--- src/rtl/led_beep_pkg.sv ---
`default_nettype none
// ============================================================================
// Module   : led_beep_pkg
// Purpose  : Shared types and widths for the LED pattern / buzzer block.
// Revision : 1.0 - initial release
// ============================================================================
package led_beep_pkg;

  localparam int PERIOD_W = 16;  // config period / tick-length fields
  localparam int BCNT_W   = 4;   // burst count field

  typedef enum logic [1:0] {
    MODE_OFF     = 2'd0,
    MODE_ON      = 2'd1,
    MODE_BLINK   = 2'd2,
    MODE_BREATHE = 2'd3
  } led_mode_e;

  typedef enum logic [1:0] {
    BEEP_IDLE = 2'd0,
    BEEP_ON   = 2'd1,
    BEEP_GAP  = 2'd2
  } beep_state_e;

  // A zero length would never match a counter compare, so it behaves as 1.
  function automatic logic [PERIOD_W-1:0] fix_zero(input logic [PERIOD_W-1:0] v);
    return (v == '0) ? PERIOD_W'(1) : v;
  endfunction

endpackage
`default_nettype wire

--- src/rtl/led_chan.sv ---
`default_nettype none
// ============================================================================
// Module   : led_chan
// Purpose  : One LED channel: off / on / blink / breathe, producing "lit".
// Revision : 1.0 - initial release
// ============================================================================
module led_chan
  import led_beep_pkg::*;
#(
  parameter int PWM_BITS = 8
) (
  input  logic                clk,
  input  logic                rst,
  input  logic                we,
  input  led_mode_e           cfg_mode,
  input  logic [PERIOD_W-1:0] cfg_period,
  input  logic                tick,
  input  logic [PWM_BITS-1:0] pwm_cnt,
  output logic                lit
);

  localparam logic [PWM_BITS-1:0] DUTY_MAX = '1;

  led_mode_e           mode_q,   mode_d;
  logic [PERIOD_W-1:0] period_q, period_d;
  logic [PERIOD_W-1:0] cnt_q,    cnt_d;
  logic                phase_q,  phase_d;
  logic [PWM_BITS-1:0] duty_q,   duty_d;
  logic                dn_q,     dn_d;

  // Next-state: config load has priority, otherwise advance on time-base ticks.
  always_comb begin
    mode_d   = mode_q;
    period_d = period_q;
    cnt_d    = cnt_q;
    phase_d  = phase_q;
    duty_d   = duty_q;
    dn_d     = dn_q;
    if (we) begin
      mode_d   = cfg_mode;
      period_d = fix_zero(cfg_period);
      cnt_d    = '0;
      phase_d  = 1'b1;
      duty_d   = '0;
      dn_d     = 1'b0;
    end else if (tick && (mode_q == MODE_BLINK || mode_q == MODE_BREATHE)) begin
      if (cnt_q == period_q - PERIOD_W'(1)) begin
        cnt_d = '0;
        if (mode_q == MODE_BLINK) begin
          phase_d = ~phase_q;
        end else if (!dn_q) begin
          // Turn around as the endpoint is reached so it is shown for one step only.
          duty_d = duty_q + PWM_BITS'(1);
          if (duty_q == DUTY_MAX - PWM_BITS'(1)) dn_d = 1'b1;
        end else begin
          duty_d = duty_q - PWM_BITS'(1);
          if (duty_q == PWM_BITS'(1)) dn_d = 1'b0;
        end
      end else begin
        cnt_d = cnt_q + PERIOD_W'(1);
      end
    end
  end

  // Channel state registers.
  always_ff @(posedge clk or negedge rst) begin
    if (!rst) begin
      mode_q   <= MODE_OFF;
      period_q <= PERIOD_W'(1);
      cnt_q    <= '0;
      phase_q  <= 1'b0;
      duty_q   <= '0;
      dn_q     <= 1'b0;
    end else begin
      mode_q   <= mode_d;
      period_q <= period_d;
      cnt_q    <= cnt_d;
      phase_q  <= phase_d;
      duty_q   <= duty_d;
      dn_q     <= dn_d;
    end
  end

  // Lit decode; breathe compares the shared PWM ramp against duty.
  always_comb begin
    lit = 1'b0;
    case (mode_q)
      MODE_OFF:     lit = 1'b0;
      MODE_ON:      lit = 1'b1;
      MODE_BLINK:   lit = phase_q;
      MODE_BREATHE: lit = (pwm_cnt < duty_q);
      default:      lit = 1'b0;
    endcase
  end

endmodule
`default_nettype wire

--- src/rtl/led_beep_seq.sv ---
`default_nettype none
// ============================================================================
// Module   : led_beep_seq
// Purpose  : Multi-channel LED pattern generator with burst buzzer driver.
// Revision : 1.0 - initial release
// ============================================================================
module led_beep_seq
  import led_beep_pkg::*;
#(
  parameter int N_LED          = 4,
  parameter int TICK_DIV       = 50_000,
  parameter int PWM_BITS       = 8,
  parameter int BEEP_HALF      = 10_000,
  parameter int LED_ACTIVE_LOW = 1,
  localparam int CH_W          = (N_LED > 1) ? $clog2(N_LED) : 1
) (
  input  logic                clk,
  input  logic                rst,
  input  logic                cfg_we,
  input  logic [CH_W-1:0]     cfg_ch,
  input  logic [1:0]          cfg_mode,
  input  logic [PERIOD_W-1:0] cfg_period,
  input  logic                beep_start,
  input  logic                beep_stop,
  input  logic [BCNT_W-1:0]   beep_count,
  input  logic [PERIOD_W-1:0] beep_on_ticks,
  input  logic [PERIOD_W-1:0] beep_off_ticks,
  output logic [N_LED-1:0]    led,
  output logic                beep,
  output logic                beep_busy
);

  localparam int PRESC_W = $clog2(TICK_DIV);
  localparam int TONE_W  = (BEEP_HALF > 1) ? $clog2(BEEP_HALF) : 1;
  localparam logic [N_LED-1:0] LED_UNLIT = (LED_ACTIVE_LOW != 0) ? '1 : '0;

  logic [PRESC_W-1:0]  presc_q, presc_d;
  logic [PWM_BITS-1:0] pwm_q,   pwm_d;
  logic [N_LED-1:0]    led_q,   led_d;
  logic                tick;
  logic [N_LED-1:0]    chan_we;
  logic [N_LED-1:0]    chan_lit;

  beep_state_e         state_q, state_d;
  logic [BCNT_W-1:0]   rem_q,   rem_d;
  logic [PERIOD_W-1:0] on_q,    on_d;
  logic [PERIOD_W-1:0] off_q,   off_d;
  logic [PERIOD_W-1:0] tcnt_q,  tcnt_d;
  logic [TONE_W-1:0]   tone_q,  tone_d;
  logic                beep_q,  beep_d;
  logic                busy_q,  busy_d;

  assign tick = (presc_q == PRESC_W'(TICK_DIV - 1));

  // Shared time base, free-running PWM ramp and pin polarity.
  always_comb begin
    presc_d = tick ? '0 : presc_q + PRESC_W'(1);
    pwm_d   = pwm_q + PWM_BITS'(1);
    led_d   = (LED_ACTIVE_LOW != 0) ? ~chan_lit : chan_lit;
  end

  for (genvar i = 0; i < N_LED; i++) begin : g_chan
    // Only an in-range index can ever match, so out-of-range writes drop out.
    assign chan_we[i] = cfg_we && (cfg_ch == CH_W'(i));

    led_chan #(
      .PWM_BITS (PWM_BITS)
    ) u_chan (
      .clk        (clk),
      .rst        (rst),
      .we         (chan_we[i]),
      .cfg_mode   (led_mode_e'(cfg_mode)),
      .cfg_period (cfg_period),
      .tick       (tick),
      .pwm_cnt    (pwm_q),
      .lit        (chan_lit[i])
    );
  end

  // Beep sequencer next-state; stop overrides everything including a start.
  always_comb begin
    state_d = state_q;
    rem_d   = rem_q;
    on_d    = on_q;
    off_d   = off_q;
    tcnt_d  = tcnt_q;
    tone_d  = tone_q;
    beep_d  = beep_q;
    busy_d  = busy_q;
    if (beep_stop) begin
      state_d = BEEP_IDLE;
      beep_d  = 1'b0;
      busy_d  = 1'b0;
    end else begin
      case (state_q)
        BEEP_IDLE: begin
          beep_d = 1'b0;
          busy_d = 1'b0;
          if (beep_start && (beep_count != '0)) begin
            state_d = BEEP_ON;
            rem_d   = beep_count;
            on_d    = fix_zero(beep_on_ticks);
            off_d   = fix_zero(beep_off_ticks);
            tcnt_d  = '0;
            tone_d  = '0;
            beep_d  = 1'b1;
            busy_d  = 1'b1;
          end
        end
        BEEP_ON: begin
          if (tone_q == TONE_W'(BEEP_HALF - 1)) begin
            tone_d = '0;
            beep_d = ~beep_q;
          end else begin
            tone_d = tone_q + TONE_W'(1);
          end
          if (tick) begin
            if (tcnt_q == on_q - PERIOD_W'(1)) begin
              tcnt_d = '0;
              tone_d = '0;
              rem_d  = rem_q - BCNT_W'(1);
              beep_d = 1'b0;
              if (rem_q == BCNT_W'(1)) begin
                state_d = BEEP_IDLE;
                busy_d  = 1'b0;
              end else begin
                state_d = BEEP_GAP;
              end
            end else begin
              tcnt_d = tcnt_q + PERIOD_W'(1);
            end
          end
        end
        BEEP_GAP: begin
          beep_d = 1'b0;
          if (tick) begin
            if (tcnt_q == off_q - PERIOD_W'(1)) begin
              tcnt_d  = '0;
              tone_d  = '0;
              state_d = BEEP_ON;
              beep_d  = 1'b1;
            end else begin
              tcnt_d = tcnt_q + PERIOD_W'(1);
            end
          end
        end
        default: begin
          state_d = BEEP_IDLE;
          beep_d  = 1'b0;
          busy_d  = 1'b0;
        end
      endcase
    end
  end

  // All top-level state, including the registered pins.
  always_ff @(posedge clk or negedge rst) begin
    if (!rst) begin
      presc_q <= '0;
      pwm_q   <= '0;
      led_q   <= LED_UNLIT;
      state_q <= BEEP_IDLE;
      rem_q   <= '0;
      on_q    <= PERIOD_W'(1);
      off_q   <= PERIOD_W'(1);
      tcnt_q  <= '0;
      tone_q  <= '0;
      beep_q  <= 1'b0;
      busy_q  <= 1'b0;
    end else begin
      presc_q <= presc_d;
      pwm_q   <= pwm_d;
      led_q   <= led_d;
      state_q <= state_d;
      rem_q   <= rem_d;
      on_q    <= on_d;
      off_q   <= off_d;
      tcnt_q  <= tcnt_d;
      tone_q  <= tone_d;
      beep_q  <= beep_d;
      busy_q  <= busy_d;
    end
  end

  assign led       = led_q;
  assign beep      = beep_q;
  assign beep_busy = busy_q;

endmodule
`default_nettype wire

--- config.mk ---
export PLATFORM = ihp-sg13g2
export DESIGN_NAME = led_beep_seq
export DESIGN_NICKNAME = d
export VERILOG_FILES = /design/src/rtl/led_beep_pkg.sv /design/src/rtl/led_chan.sv /design/src/rtl/led_beep_seq.sv
export SDC_FILE = /design/constraint.sdc
export NUM_CORES = 1
export LEC_CHECK = 0
export BUFFER_PORTS_ARGS = -buffer_cell sg13g2_buf_2
export CORE_AREA = 22 22 303 306
export CTS_BUF_LIST = sg13g2_buf_16
export CTS_CLUSTER_SIZE = 4
export DETAILED_ROUTE_END_ITERATION = 8
export DIE_AREA = 0 0 325 328
export GPL_ROUTABILITY_DRIVEN = 0
export SYNTH_ARGS = -nofsm -noshare
export SYNTH_HDL_FRONTEND = slang
export SYNTH_SLANG_ARGS = --single-unit
--- constraint.sdc ---
create_clock -name clk -period 2.83 [get_ports clk]
set_clock_uncertainty 0.05 [all_clocks]
set_input_delay 0.283 -clock clk [delete_from_list [all_inputs] [get_ports clk]]
set_output_delay 0.283 -clock clk [all_outputs]
set_load 0.03 [all_outputs]
==> results of run 1 <==
layer usage:
layer	global-route usage	vias up	routed length (um)
Metal5	0	-	0
Metal2	0.1692	6025	29430
Metal1	-	6824	-
Metal3	0.1069	259	24070
Metal4	0.001047	0	1417
worst max-delay path by stage:
stage | endpoint | slack [ps] | cells after the start
global route | g_chan[0].u_chan.cnt_q[14] | 160 | 10
finish | g_chan[0].u_chan.cnt_q[14] | 400 | 10
CTS | tcnt_q[10] | 420 | 10
detailed placement | tcnt_q[10] | 420 | 10
global placement | g_chan[0].u_chan.dn_q | 500 | 11
floorplan | g_chan[1].u_chan.cnt_q[15] | 750 | 15
registers in the layout (all words and copies together) (netlist names), 14 cells and up:
| name | count |
|---|---|
| tcnt_q | 16 |
| tone_q | 14 |
| on_q | 16 |
| g_chan.u_chan.duty_q | 32 |
| off_q | 16 |
| g_chan.u_chan.period_q | 64 |
| presc_q | 16 |
| g_chan.u_chan.cnt_q | 64 |
cells by family after synthesis:
group | Yosys count | share of synthesized area
multiplexers | 123 | 0.07149
buffers and inverters | 371 | 0.09195
flip-flops | 274 | 0.4300
XOR/XNOR | 202 | 0.09393
AO/OA/AOI/OAI | 201 | 0.06479
AND/OR/NAND/NOR | 836 | 0.2478
synthesized netlist by cell type (55+ instances only):
master / count
dfrbpq_1: 274
buf_1: 216
nor2_1: 180
nand2_1: 132
mux2_1: 123
xnor2_1: 118
o21ai_1: 84
xor2_1: 84
inv_1: 82
nand3_1: 65
nor2b_1: 64
nor4_1: 63
a21oi_1: 62
nand4_1: 60
nor3_1: 55
power groups by stage:
stage	Sequential [W]	Clock (W)	Combinational [W]
floorplan	0.00579	0	0.000967
global placement	0.00596	0	0.000991
detailed placement	0.00598	0	0.00102
CTS	0.00595	0.00671	0.00103
global route	0.00599	0.00690	0.00113
finish	0.00595	0.00667	0.00103
final cells by class:
class                           instances  area, um^2  area share
Multi-Input combinational cell       1362       14920      0.4318
Sequential cell                       274       13420      0.3884
Timing Repair Buffer                  166        1361     0.03937
Clock inverter                          1       7.258   0.0002100
Clock buffer                           97        4400      0.1273
Inverter                               82       446.3     0.01291
through the flow:
stage | cell area [um^2] | hold slack (ps)
2_1_floorplan | 31220 | 217.6
3_3_place_gp | 30150 | 233.8
3_5_place_dp | 30150 | 238.4
4_1_cts | 34560 | 53.97
5_1_grt | 34560 | 65.32
6_report | 34560 | 114.2
==> flow_summary_export.csv, run 1 <==
group,metric,value,unit
grt,antenna_found_initial,0,
routing,drtIter0Drc,634,
finish,final_layout_size_suffix_gt1_frac,0.09536,
status,run_status,"finished, violations left",
routing,firstDrtPassIters,5,
yosys,synth.distinct_cells,34,
yosys,ys_ff_latch,274,
routing,post_drt_wl_per_cell,27.71,um
sta,rsz0062_at_grt,"no",
floorplan,core,78550,um^2
place,dp_cells,1884,
routing,via_count,13108,
clock_network,cts_sinks,274,
power,intPower,0.01114,W
place,io_buffers,66,
worst_setup_path,critPathMaxStageDelay,380,ps
yosys,avgSynthCellArea,15.55,um^2
power,p_leak,2989,nW
sta,finalCritPeriodShare,0.8598,
finish,nets,2033,
finish,instances_no_fill,1982,
worst_setup_path,start_kind,"flip-flop",
power,clkPwrFrac,0.489,
finish,fin_util,0.4400,
flow_run,maxCapViolations,0,
power,p_sw_frac,0.1835,
grt,grt_pass1_vias,13166,
sta,fmax,0.4110,GHz
finish,layout_commonest_cell,"dfrbpq_1",
yosys,netlist.area_leader.share,0.4300,
routing,viasPerCell,6.614,
clock_network,numCtsBuffers,86,
routing,drc,0,
worst_hold_path,hold_depth,2,
worst_setup_path,path_class,"reg2reg",
floorplan,die-area,106600,um^2
sta,relSlewSlack,0.8161,
power,p_total,0.01365,W
yosys,ys_warn_count,1,
clock_network,ctsHtreeMaxLevel,4,
place,hpwl,41380,um
sta,hold_viol_final,0,
worst_setup_path,end_kind,"flip-flop",
grt,gr-total-overflow,0,
worst_setup_path,path_buf_inv,1,
grt,grt_max_degree,17,
worst_hold_path,hold_path_end,"on_q[13]",
clock_network,cts_hold_buf,0,
worst_setup_path,crit_top_cell,"nor4_1",
clock_network,cts.repair.resized,0,
power,p_seq_frac,0.436,
floorplan,tap-cell-count,0,
worst_setup_path,setup.worst_path.start,"g_chan[0].u_chan.period_q[1]",
power,p_sw,0.002504,W
worst_hold_path,hold_path.class,"in2reg",
power,pwr_density_cell,394.8,nW/um^2
worst_setup_path,cp_top_family,"simple AND/OR/NAND/NOR gates",
worst_setup_path,worstPathMaxFanout,8,
clock_network,clock_latency,320,ps
yosys,syn-cell-area,31220,um^2
yosys,synthCells,2007,
clock_network,clock_path_buffers,3,
yosys,synth_nets,2068,
sta,setup_slack,396.7,ps
worst_hold_path,min-delay-start,"beep_on_ticks[13]",
worst_setup_path,r2r_setup_slack,400,ps
clock_network,cts_tree,"built",
worst_setup_path,slowest_stage,"nand4_1",
grt,grt_use_total,0.06760,
sta,worst_pin_slew,461.1,ps
floorplan,die_x,325,um
yosys,ys_top_cells_by_area,"dfrbpq_1, mux2_1, xnor2_1",
worst_setup_path,crit_arrival,2570,ps
finish,area_growth,10.71,%
power,p_comb_frac,0.075,
status,violations,"max-fanout violations",
clock_network,cts-root-buf,"buf_16",
routing,wl,54920,um
clock_network,clk_pin_slew,20,ps
worst_setup_path,r2r-end,"g_chan[0].u_chan.cnt_q[14]",
worst_setup_path,worstPathRequired,2970,ps
grt,grt_pass1_wl,87740,um
sta,slew_viol_final,0,
finish,layout_common_cells,"dfrbpq_1, nor2_1, nand2_1",
yosys,yosysTopAreaCell,"dfrbpq_1",
worst_setup_path,worstReg2RegStart,"g_chan[0].u_chan.period_q[1]",
floorplan,io_pins,67,
place,pre_cts_ws,423.2,ps
sta,fin_crit,2433,ps
worst_setup_path,path_cells,"nor2_2, nand4_1, nor4_1, mux2_1, nor4_1, nand3b_1, or2_1, o21ai_1, buf_1, nor2_1",
floorplan,rows,74,
power,ir_worst_vdd,6.533,mV
yosys,yosysSeqAreaShare,0.4300,
floorplan,start_util,0.3974,
sta,setup_viol,0,
yosys,synthFlopType,"dfrbpq_1",
sta,drv_fanout,1,
finish,fillers,4585,
worst_setup_path,r2r.worst_path.cells,10,
clock_network,cts_setup_buffers,0,
floorplan,die_h,328,um
finish,diodes,0,
sta,fin_tns_setup,0,ps
routing,drt.antenna.violating_nets,0,
(Power assumes the default switching activity.)
==> inputs of run 2 (changes only) <==
--- a/config.mk
+++ b/config.mk
@@ -12,6 +12,7 @@
 export DETAILED_ROUTE_END_ITERATION = 8
 export DIE_AREA = 0 0 325 328
 export GPL_ROUTABILITY_DRIVEN = 0
+export REMOVE_ABC_BUFFERS = 1
 export SYNTH_ARGS = -nofsm -noshare
 export SYNTH_HDL_FRONTEND = slang
 export SYNTH_SLANG_ARGS = --single-unit
==> flow_summary_export.csv, run 2 (synthesized netlist as in run 1, its figures left out) <==
group,metric,value,unit
status,run_status,"finished, violations left",
status,violations,"max-fanout violations",
sta,fin_tns_setup,0,ps
routing,post_drt_wl_per_cell,28.07,um
clock_network,cts_tree,"built",
grt,grt_pass1_wl,88510,um
grt,grt_pass1_vias,13388,
routing,viasPerCell,6.616,
worst_setup_path,start_kind,"flip-flop",
worst_setup_path,worstPathMaxFanout,8,
finish,final_layout_size_suffix_gt1_frac,0.09425,
sta,finalCritPeriodShare,0.8585,
sta,setup_viol,0,
sta,slew_viol_final,0,
sta,setup_slack,400.3,ps
clock_network,cts_setup_buffers,0,
grt,grt_use_total,0.06796,
worst_setup_path,slowest_stage,"nand4_1",
floorplan,tap-cell-count,0,
sta,relSlewSlack,0.8272,
grt,antenna_found_initial,0,
place,hpwl,41720,um
finish,nets,2035,
routing,drtIter0Drc,584,
floorplan,core,78550,um^2
place,pre_cts_ws,413.8,ps
worst_hold_path,hold_path.class,"in2reg",
routing,wl_metal4,1370,um
sta,rsz0062_at_grt,"no",
power,pwr_density_cell,395.2,nW/um^2
worst_setup_path,path_depth,11,
finish,diodes,0,
clock_network,clk_pin_slew,20,ps
sta,worst_pin_slew,433.2,ps
clock_network,cts.repair.resized,0,
clock_network,numCtsBuffers,86,
clock_network,clock_latency,310,ps
sta,hold_viol_final,0,
place,placedInstanceArea,30140,um^2
finish,layout_common_cells,"dfrbpq_1, nor2_1, nand2_1",
routing,via_count,13126,
sta,fmax,0.4116,GHz
routing,wl_metal2,29510,um
clock_network,ctsHtreeMaxLevel,4,
floorplan,io_pins,67,
place,io_buffers,66,
clock_network,clock_path_buffers,3,
power,p_seq_frac,0.436,
finish,layout_commonest_cell,"dfrbpq_1",
finish,area_growth,10.67,%
power,p_comb_frac,0.075,
floorplan,die-area,106600,um^2
worst_setup_path,r2r.worst_path.cells,11,
clock_network,cts_sinks,274,
worst_setup_path,cp_top_family,"simple AND/OR/NAND/NOR gates",
floorplan,die_h,328,um
routing,wl_metal3,24800,um
routing,drt.antenna.violating_nets,0,
floorplan,start_util,0.3974,
finish,finalInstanceArea,34550,um^2
power,p_sw,0.002513,W
worst_setup_path,path_class,"reg2reg",
worst_setup_path,path_cells,"nor2_2, nand4_1, nor4_1, mux2_1, nor4_1, nand3b_1, buf_1, nor3_1, buf_1, and4_1, o21ai_1",
grt,gr-total-overflow,0,
power,intPower,0.01114,W
sta,drv_fanout,1,
sta,hold_ws,120.0,ps
floorplan,die_x,325,um
worst_setup_path,crit_arrival,2570,ps
worst_setup_path,worstPathRequired,2970,ps
floorplan,rows,74,
clock_network,cts-root-buf,"buf_16",
finish,top_regs,"g_chan.u_chan.cnt_q x64, g_chan.u_chan.period_q x64, g_chan.u_chan.duty_q x32",
clock_network,cts_hold_buf,0,
routing,drc,0,
flow_run,maxCapViolations,0,
power,clkPwrFrac,0.490,
worst_hold_path,hold_depth,2,
worst_setup_path,path_buf_inv,2,
power,p_sw_frac,0.1841,
grt,grt_max_degree,17,
sta,fin_crit,2430,ps
routing,firstDrtPassIters,4,
worst_setup_path,critPathMaxStageDelay,380,ps
power,ir_worst_vdd,6.856,mV
power,p_leak,2998,nW
power,p_total,0.01365,W
routing,wl,55690,um
worst_setup_path,end_kind,"flip-flop",
run 2: worst reg2reg max path, stage by stage (launching register included):
cell and delay (ps):
dfrbpq_1 210, nor2_2 100, nand4_1 380, nor4_1 270, mux2_1 220, nor4_1 170, nand3b_1 160, buf_1 150
nor3_1 160, buf_1 200, and4_1 200, o21ai_1 50
run 2: path summary, 6_finish.rpt:
kind	startpoint	to	slack, ps
min reg2reg	presc_q[7]	presc_q[7]	240
min	beep_on_ticks[13]	on_q[13]	120
min in group asynchronous	rst	rem_q[3]	220
max reg2reg	g_chan[0].u_chan.period_q[1]	g_chan[0].u_chan.dn_q	400
max in group asynchronous	rst	g_chan[1].u_chan.cnt_q[10]	1720
max	g_chan[0].u_chan.period_q[1]	g_chan[0].u_chan.dn_q	400
run 2: area by class of cell:
class	count	area [um^2]
Sequential cell	274	13420
Inverter	82	446.3
Timing Repair Buffer	168	1348
Clock buffer	97	4400
Fill cell	4546	44000
Clock inverter	1	7.258
Multi-Input combinational cell	1362	14920
run 2: per-stage QoR:
| step | utilization | cells |
|---|---|---|
| global route | 0.4398 | 1984 |
| detailed placement | 0.3837 | 1886 |
| floorplan | - | 1718 |
| CTS | 0.4398 | 1984 |
| global placement | 0.3837 | 1886 |
| finish | 0.4398 | 1984 |
run 2: per-layer routing:
layer / track usage / vias to the layer above / part of all wire
Metal5: 0 / - / 0.000072
Metal4: 0.0008857 / 4 / 0.025
Metal3: 0.1093 / 243 / 0.45
Metal2: 0.1678 / 6055 / 0.53
Metal1: - / 6824 / -
run 2: power by group through the flow:
stage | clock network, W | registers (W) | logic (W)
final | 0.00668 | 0.00595 | 0.00102
after global routing | 0.00690 | 0.00599 | 0.00112
after CTS | 0.00670 | 0.00595 | 0.00102
after detailed placement | 0 | 0.00598 | 0.00101
after global placement | 0 | 0.00597 | 0.000978
after floorplan | 0 | 0.00589 | 0.000740
==> inputs of run 3 (changes only) <==
--- a/config.mk
+++ b/config.mk
@@ -5,12 +5,13 @@
 export SDC_FILE = /design/constraint.sdc
 export NUM_CORES = 1
 export LEC_CHECK = 0
+export ABC_AREA = 1
 export BUFFER_PORTS_ARGS = -buffer_cell sg13g2_buf_2
-export CORE_AREA = 22 22 303 306
+export CORE_AREA = 18 18 296 299
 export CTS_BUF_LIST = sg13g2_buf_16
 export CTS_CLUSTER_SIZE = 4
 export DETAILED_ROUTE_END_ITERATION = 8
-export DIE_AREA = 0 0 325 328
+export DIE_AREA = 0 0 314 317
 export GPL_ROUTABILITY_DRIVEN = 0
 export REMOVE_ABC_BUFFERS = 1
 export SYNTH_ARGS = -nofsm -noshare
==> flow_summary_export.csv, run 3 <==
group,metric,value,unit
status,run_status,"finished, violations left",
status,violations,"max-fanout violations",
power,clkPwrFrac,0.448,
power,ir_worst_vdd,16.58,mV
floorplan,die-area,99540,um^2
worst_setup_path,path_depth,19,
sta,worst_pin_slew,640.6,ps
flow_run,maxCapViolations,0,
routing,post_drt_wl_per_cell,23.04,um
clock_network,cts_tree,"built",
yosys,netlist.area_leader.share,0.4398,
clock_network,clk_pin_slew,20,ps
worst_setup_path,path_buf_inv,4,
yosys,yosysTopAreaCell,"dfrbpq_1",
clock_network,numCtsBuffers,86,
routing,drc,0,
worst_setup_path,end_kind,"flip-flop",
finish,fillers,4588,
place,io_buffers,66,
grt,gr-total-overflow,0,
sta,relSlewSlack,0.7445,
worst_setup_path,worstPathMaxFanout,8,
grt,grt_pass1_vias,14029,
finish,area_growth,14.40,%
worst_setup_path,crit_arrival,2670,ps
sta,setup_viol,0,
routing,via_count,13859,
yosys,ys_ff_latch,274,
yosys,synthCells,2195,
routing,wl,53220,um
power,intPower,0.01172,W
worst_setup_path,slowest_stage,"nand4_1",
yosys,synthFlopType,"dfrbpq_1",
routing,drtIter0Drc,740,
place,pre_cts_ws,274.2,ps
worst_setup_path,worstPathRequired,2970,ps
finish,diodes,0,
grt,grt_max_degree,17,
sta,hold_viol_final,0,
sta,fin_crit,2533,ps
worst_setup_path,critPathMaxStageDelay,220,ps
sta,hold_ws,104.3,ps
worst_setup_path,cp_top_family,"simple AND/OR/NAND/NOR gates",
finish,top_regs,"g_chan.u_chan.cnt_q x64, g_chan.u_chan.period_q x64, g_chan.u_chan.duty_q x32",
power,p_leak,2900,nW
finish,nets,2361,
routing,drt.antenna.violating_nets,0,
worst_hold_path,hold_path.class,"in2reg",
yosys,ys_top_cells_by_area,"dfrbpq_1, nand2_1, xnor2_1",
clock_network,cts-root-buf,"buf_16",
sta,slew_viol_final,0,
clock_network,clock_path_buffers,3,
power,p_total,0.01485,W
yosys,ys_warn_count,1,
floorplan,die_h,317,um
place,hpwl,40590,um
yosys,yosysSeqAreaShare,0.4398,
grt,grt_use_total,0.07022,
yosys,syn-cell-area,30520,um^2
worst_setup_path,crit_top_cell,"nand2_1",
worst_setup_path,path_cells,"inv_1, nor3_1, nand4_1, nor3_2, nand4_1, buf_4, nor3_2, nand2_1, a21oi_1, nand2_1, nand2_1, nand3_1, nand2_1, nand2_1, buf_1, inv_2, nand2_1, xor2_1, nor2_1",
clock_network,ctsHtreeMaxLevel,4,
floorplan,die_x,314,um
floorplan,io_pins,67,
grt,antenna_found_initial,0,
finish,finalInstanceArea,34920,um^2
yosys,synth.distinct_cells,35,
worst_setup_path,path_class,"reg2reg",
yosys,avgSynthCellArea,13.91,um^2
sta,drv_fanout,1,
sta,finalCritPeriodShare,0.8949,
floorplan,rows,74,
routing,firstDrtPassIters,5,
clock_network,cts_sinks,274,
power,p_sw,0.003123,W
floorplan,core,77610,um^2
worst_hold_path,hold_depth,3,
finish,layout_common_cells,"nand2_1, dfrbpq_1, inv_1",
clock_network,cts_hold_buf,0,
routing,viasPerCell,6.000,
finish,layout_commonest_cell,"nand2_1",
place,placedInstanceArea,30470,um^2
worst_setup_path,r2r.worst_path.cells,19,
sta,fmax,0.3948,GHz
floorplan,tap-cell-count,0,
floorplan,start_util,0.3933,
yosys,synth_most_common_cell,"nand2_1",
power,p_seq_frac,0.430,
yosys,synthTopCellsByCount,"nand2_1, dfrbpq_1, inv_1",
grt,grt_pass1_wl,86560,um
worst_setup_path,start_kind,"flip-flop",
power,p_comb_frac,0.122,
finish,final_layout_size_suffix_gt1_frac,0.09870,
power,p_sw_frac,0.2104,
clock_network,clock_latency,320,ps
sta,setup_slack,297.3,ps
power,pwr_density_cell,425.2,nW/um^2
## run 3: cell count changes after synthesis, sizes merged, moves of 29 or more
cell / delta
a21oi: +36
nand2: +283
buf: -115
nand4: -29
mux2: -117
xor2: -39
xnor2: +49
o21ai: +94
nand2b: -30
nand3: +76
nor4: -50
nor2b: -30
inv: +169
## run 3: cell families after synthesis
| logic type | count (synthesis) | synth area share |
|---|---|---|
| buffers and inverters | 425 | 0.09690 |
| and+or+nand+nor | 957 | 0.2585 |
| xor gates and xnor gates | 212 | 0.1008 |
| AOI/OAI and AO/OA | 321 | 0.1004 |
| DFF | 274 | 0.4398 |
| muxes | 6 | 0.003567 |
## run 3: tightest hold or removal path, stage by stage
cell	delay (ps)
buf_2	70
nand2_1	40
o21ai_1	40
## run 3: metrics by stage
step / setup TNS (ps) / util / std cells
finish: 0 / 0.4499 / 2310
global route: -2.202 / 0.4499 / 2310
CTS: 0 / 0.4494 / 2306
detailed placement: 0 / 0.3926 / 2208
global placement: 0 / 0.3926 / 2208
floorplan: -2950 / - / 2021
## run 3: power by group through the flow
stage / clock network [W] / logic [W] / registers, W
floorplan: 0 / 0.00134 / 0.00632
global placement: 0 / 0.00175 / 0.00641
detailed placement: 0 / 0.00179 / 0.00642
CTS: 0.00671 / 0.00181 / 0.00639
global route: 0.00689 / 0.00204 / 0.00645
finish: 0.00666 / 0.00181 / 0.00638
## run 3: layout make-up
cell class / instances / area [um^2] / area share
inverters: 251 / 1401 / 0.04011
repair buffers: 191 / 1539 / 0.04406
multi-input cells: 1496 / 14150 / 0.4052
flip-flops and latches: 274 / 13420 / 0.3844
clock buffers: 97 / 4400 / 0.1260
clock inverters: 1 / 7.258 / 0.0002078
## run 3: what timing repair did
action | CTS | global route
resized for setup | 0 | 2
setup buffers | 0 | 4
endpoints found under the setup margin | 0 | 35
## run 3: final timing paths
check	startpoint	to	slack [ps]
setup reg to reg	off_q[0]	tone_q[10]	300
max in group asynchronous	rst	g_chan[3].u_chan.duty_q[4]	1730
hold / removal	cfg_period[8]	g_chan[1].u_chan.period_q[8]	100
setup / recovery	off_q[0]	tone_q[10]	300
min in group asynchronous	rst	g_chan[0].u_chan.cnt_q[3]	200
hold reg to reg	presc_q[2]	presc_q[2]	230
## run 3: per-layer routing
layer / up-vias / part of all wire / routed length [um] / global-route usage
Metal5: - / 0.00060 / 32 / 0
Metal4: 4 / 0.024 / 1286 / 0.0006317
Metal3: 256 / 0.44 / 23370 / 0.1144
Metal2: 6135 / 0.54 / 28530 / 0.1709
Metal1: 7464 / - / - / -
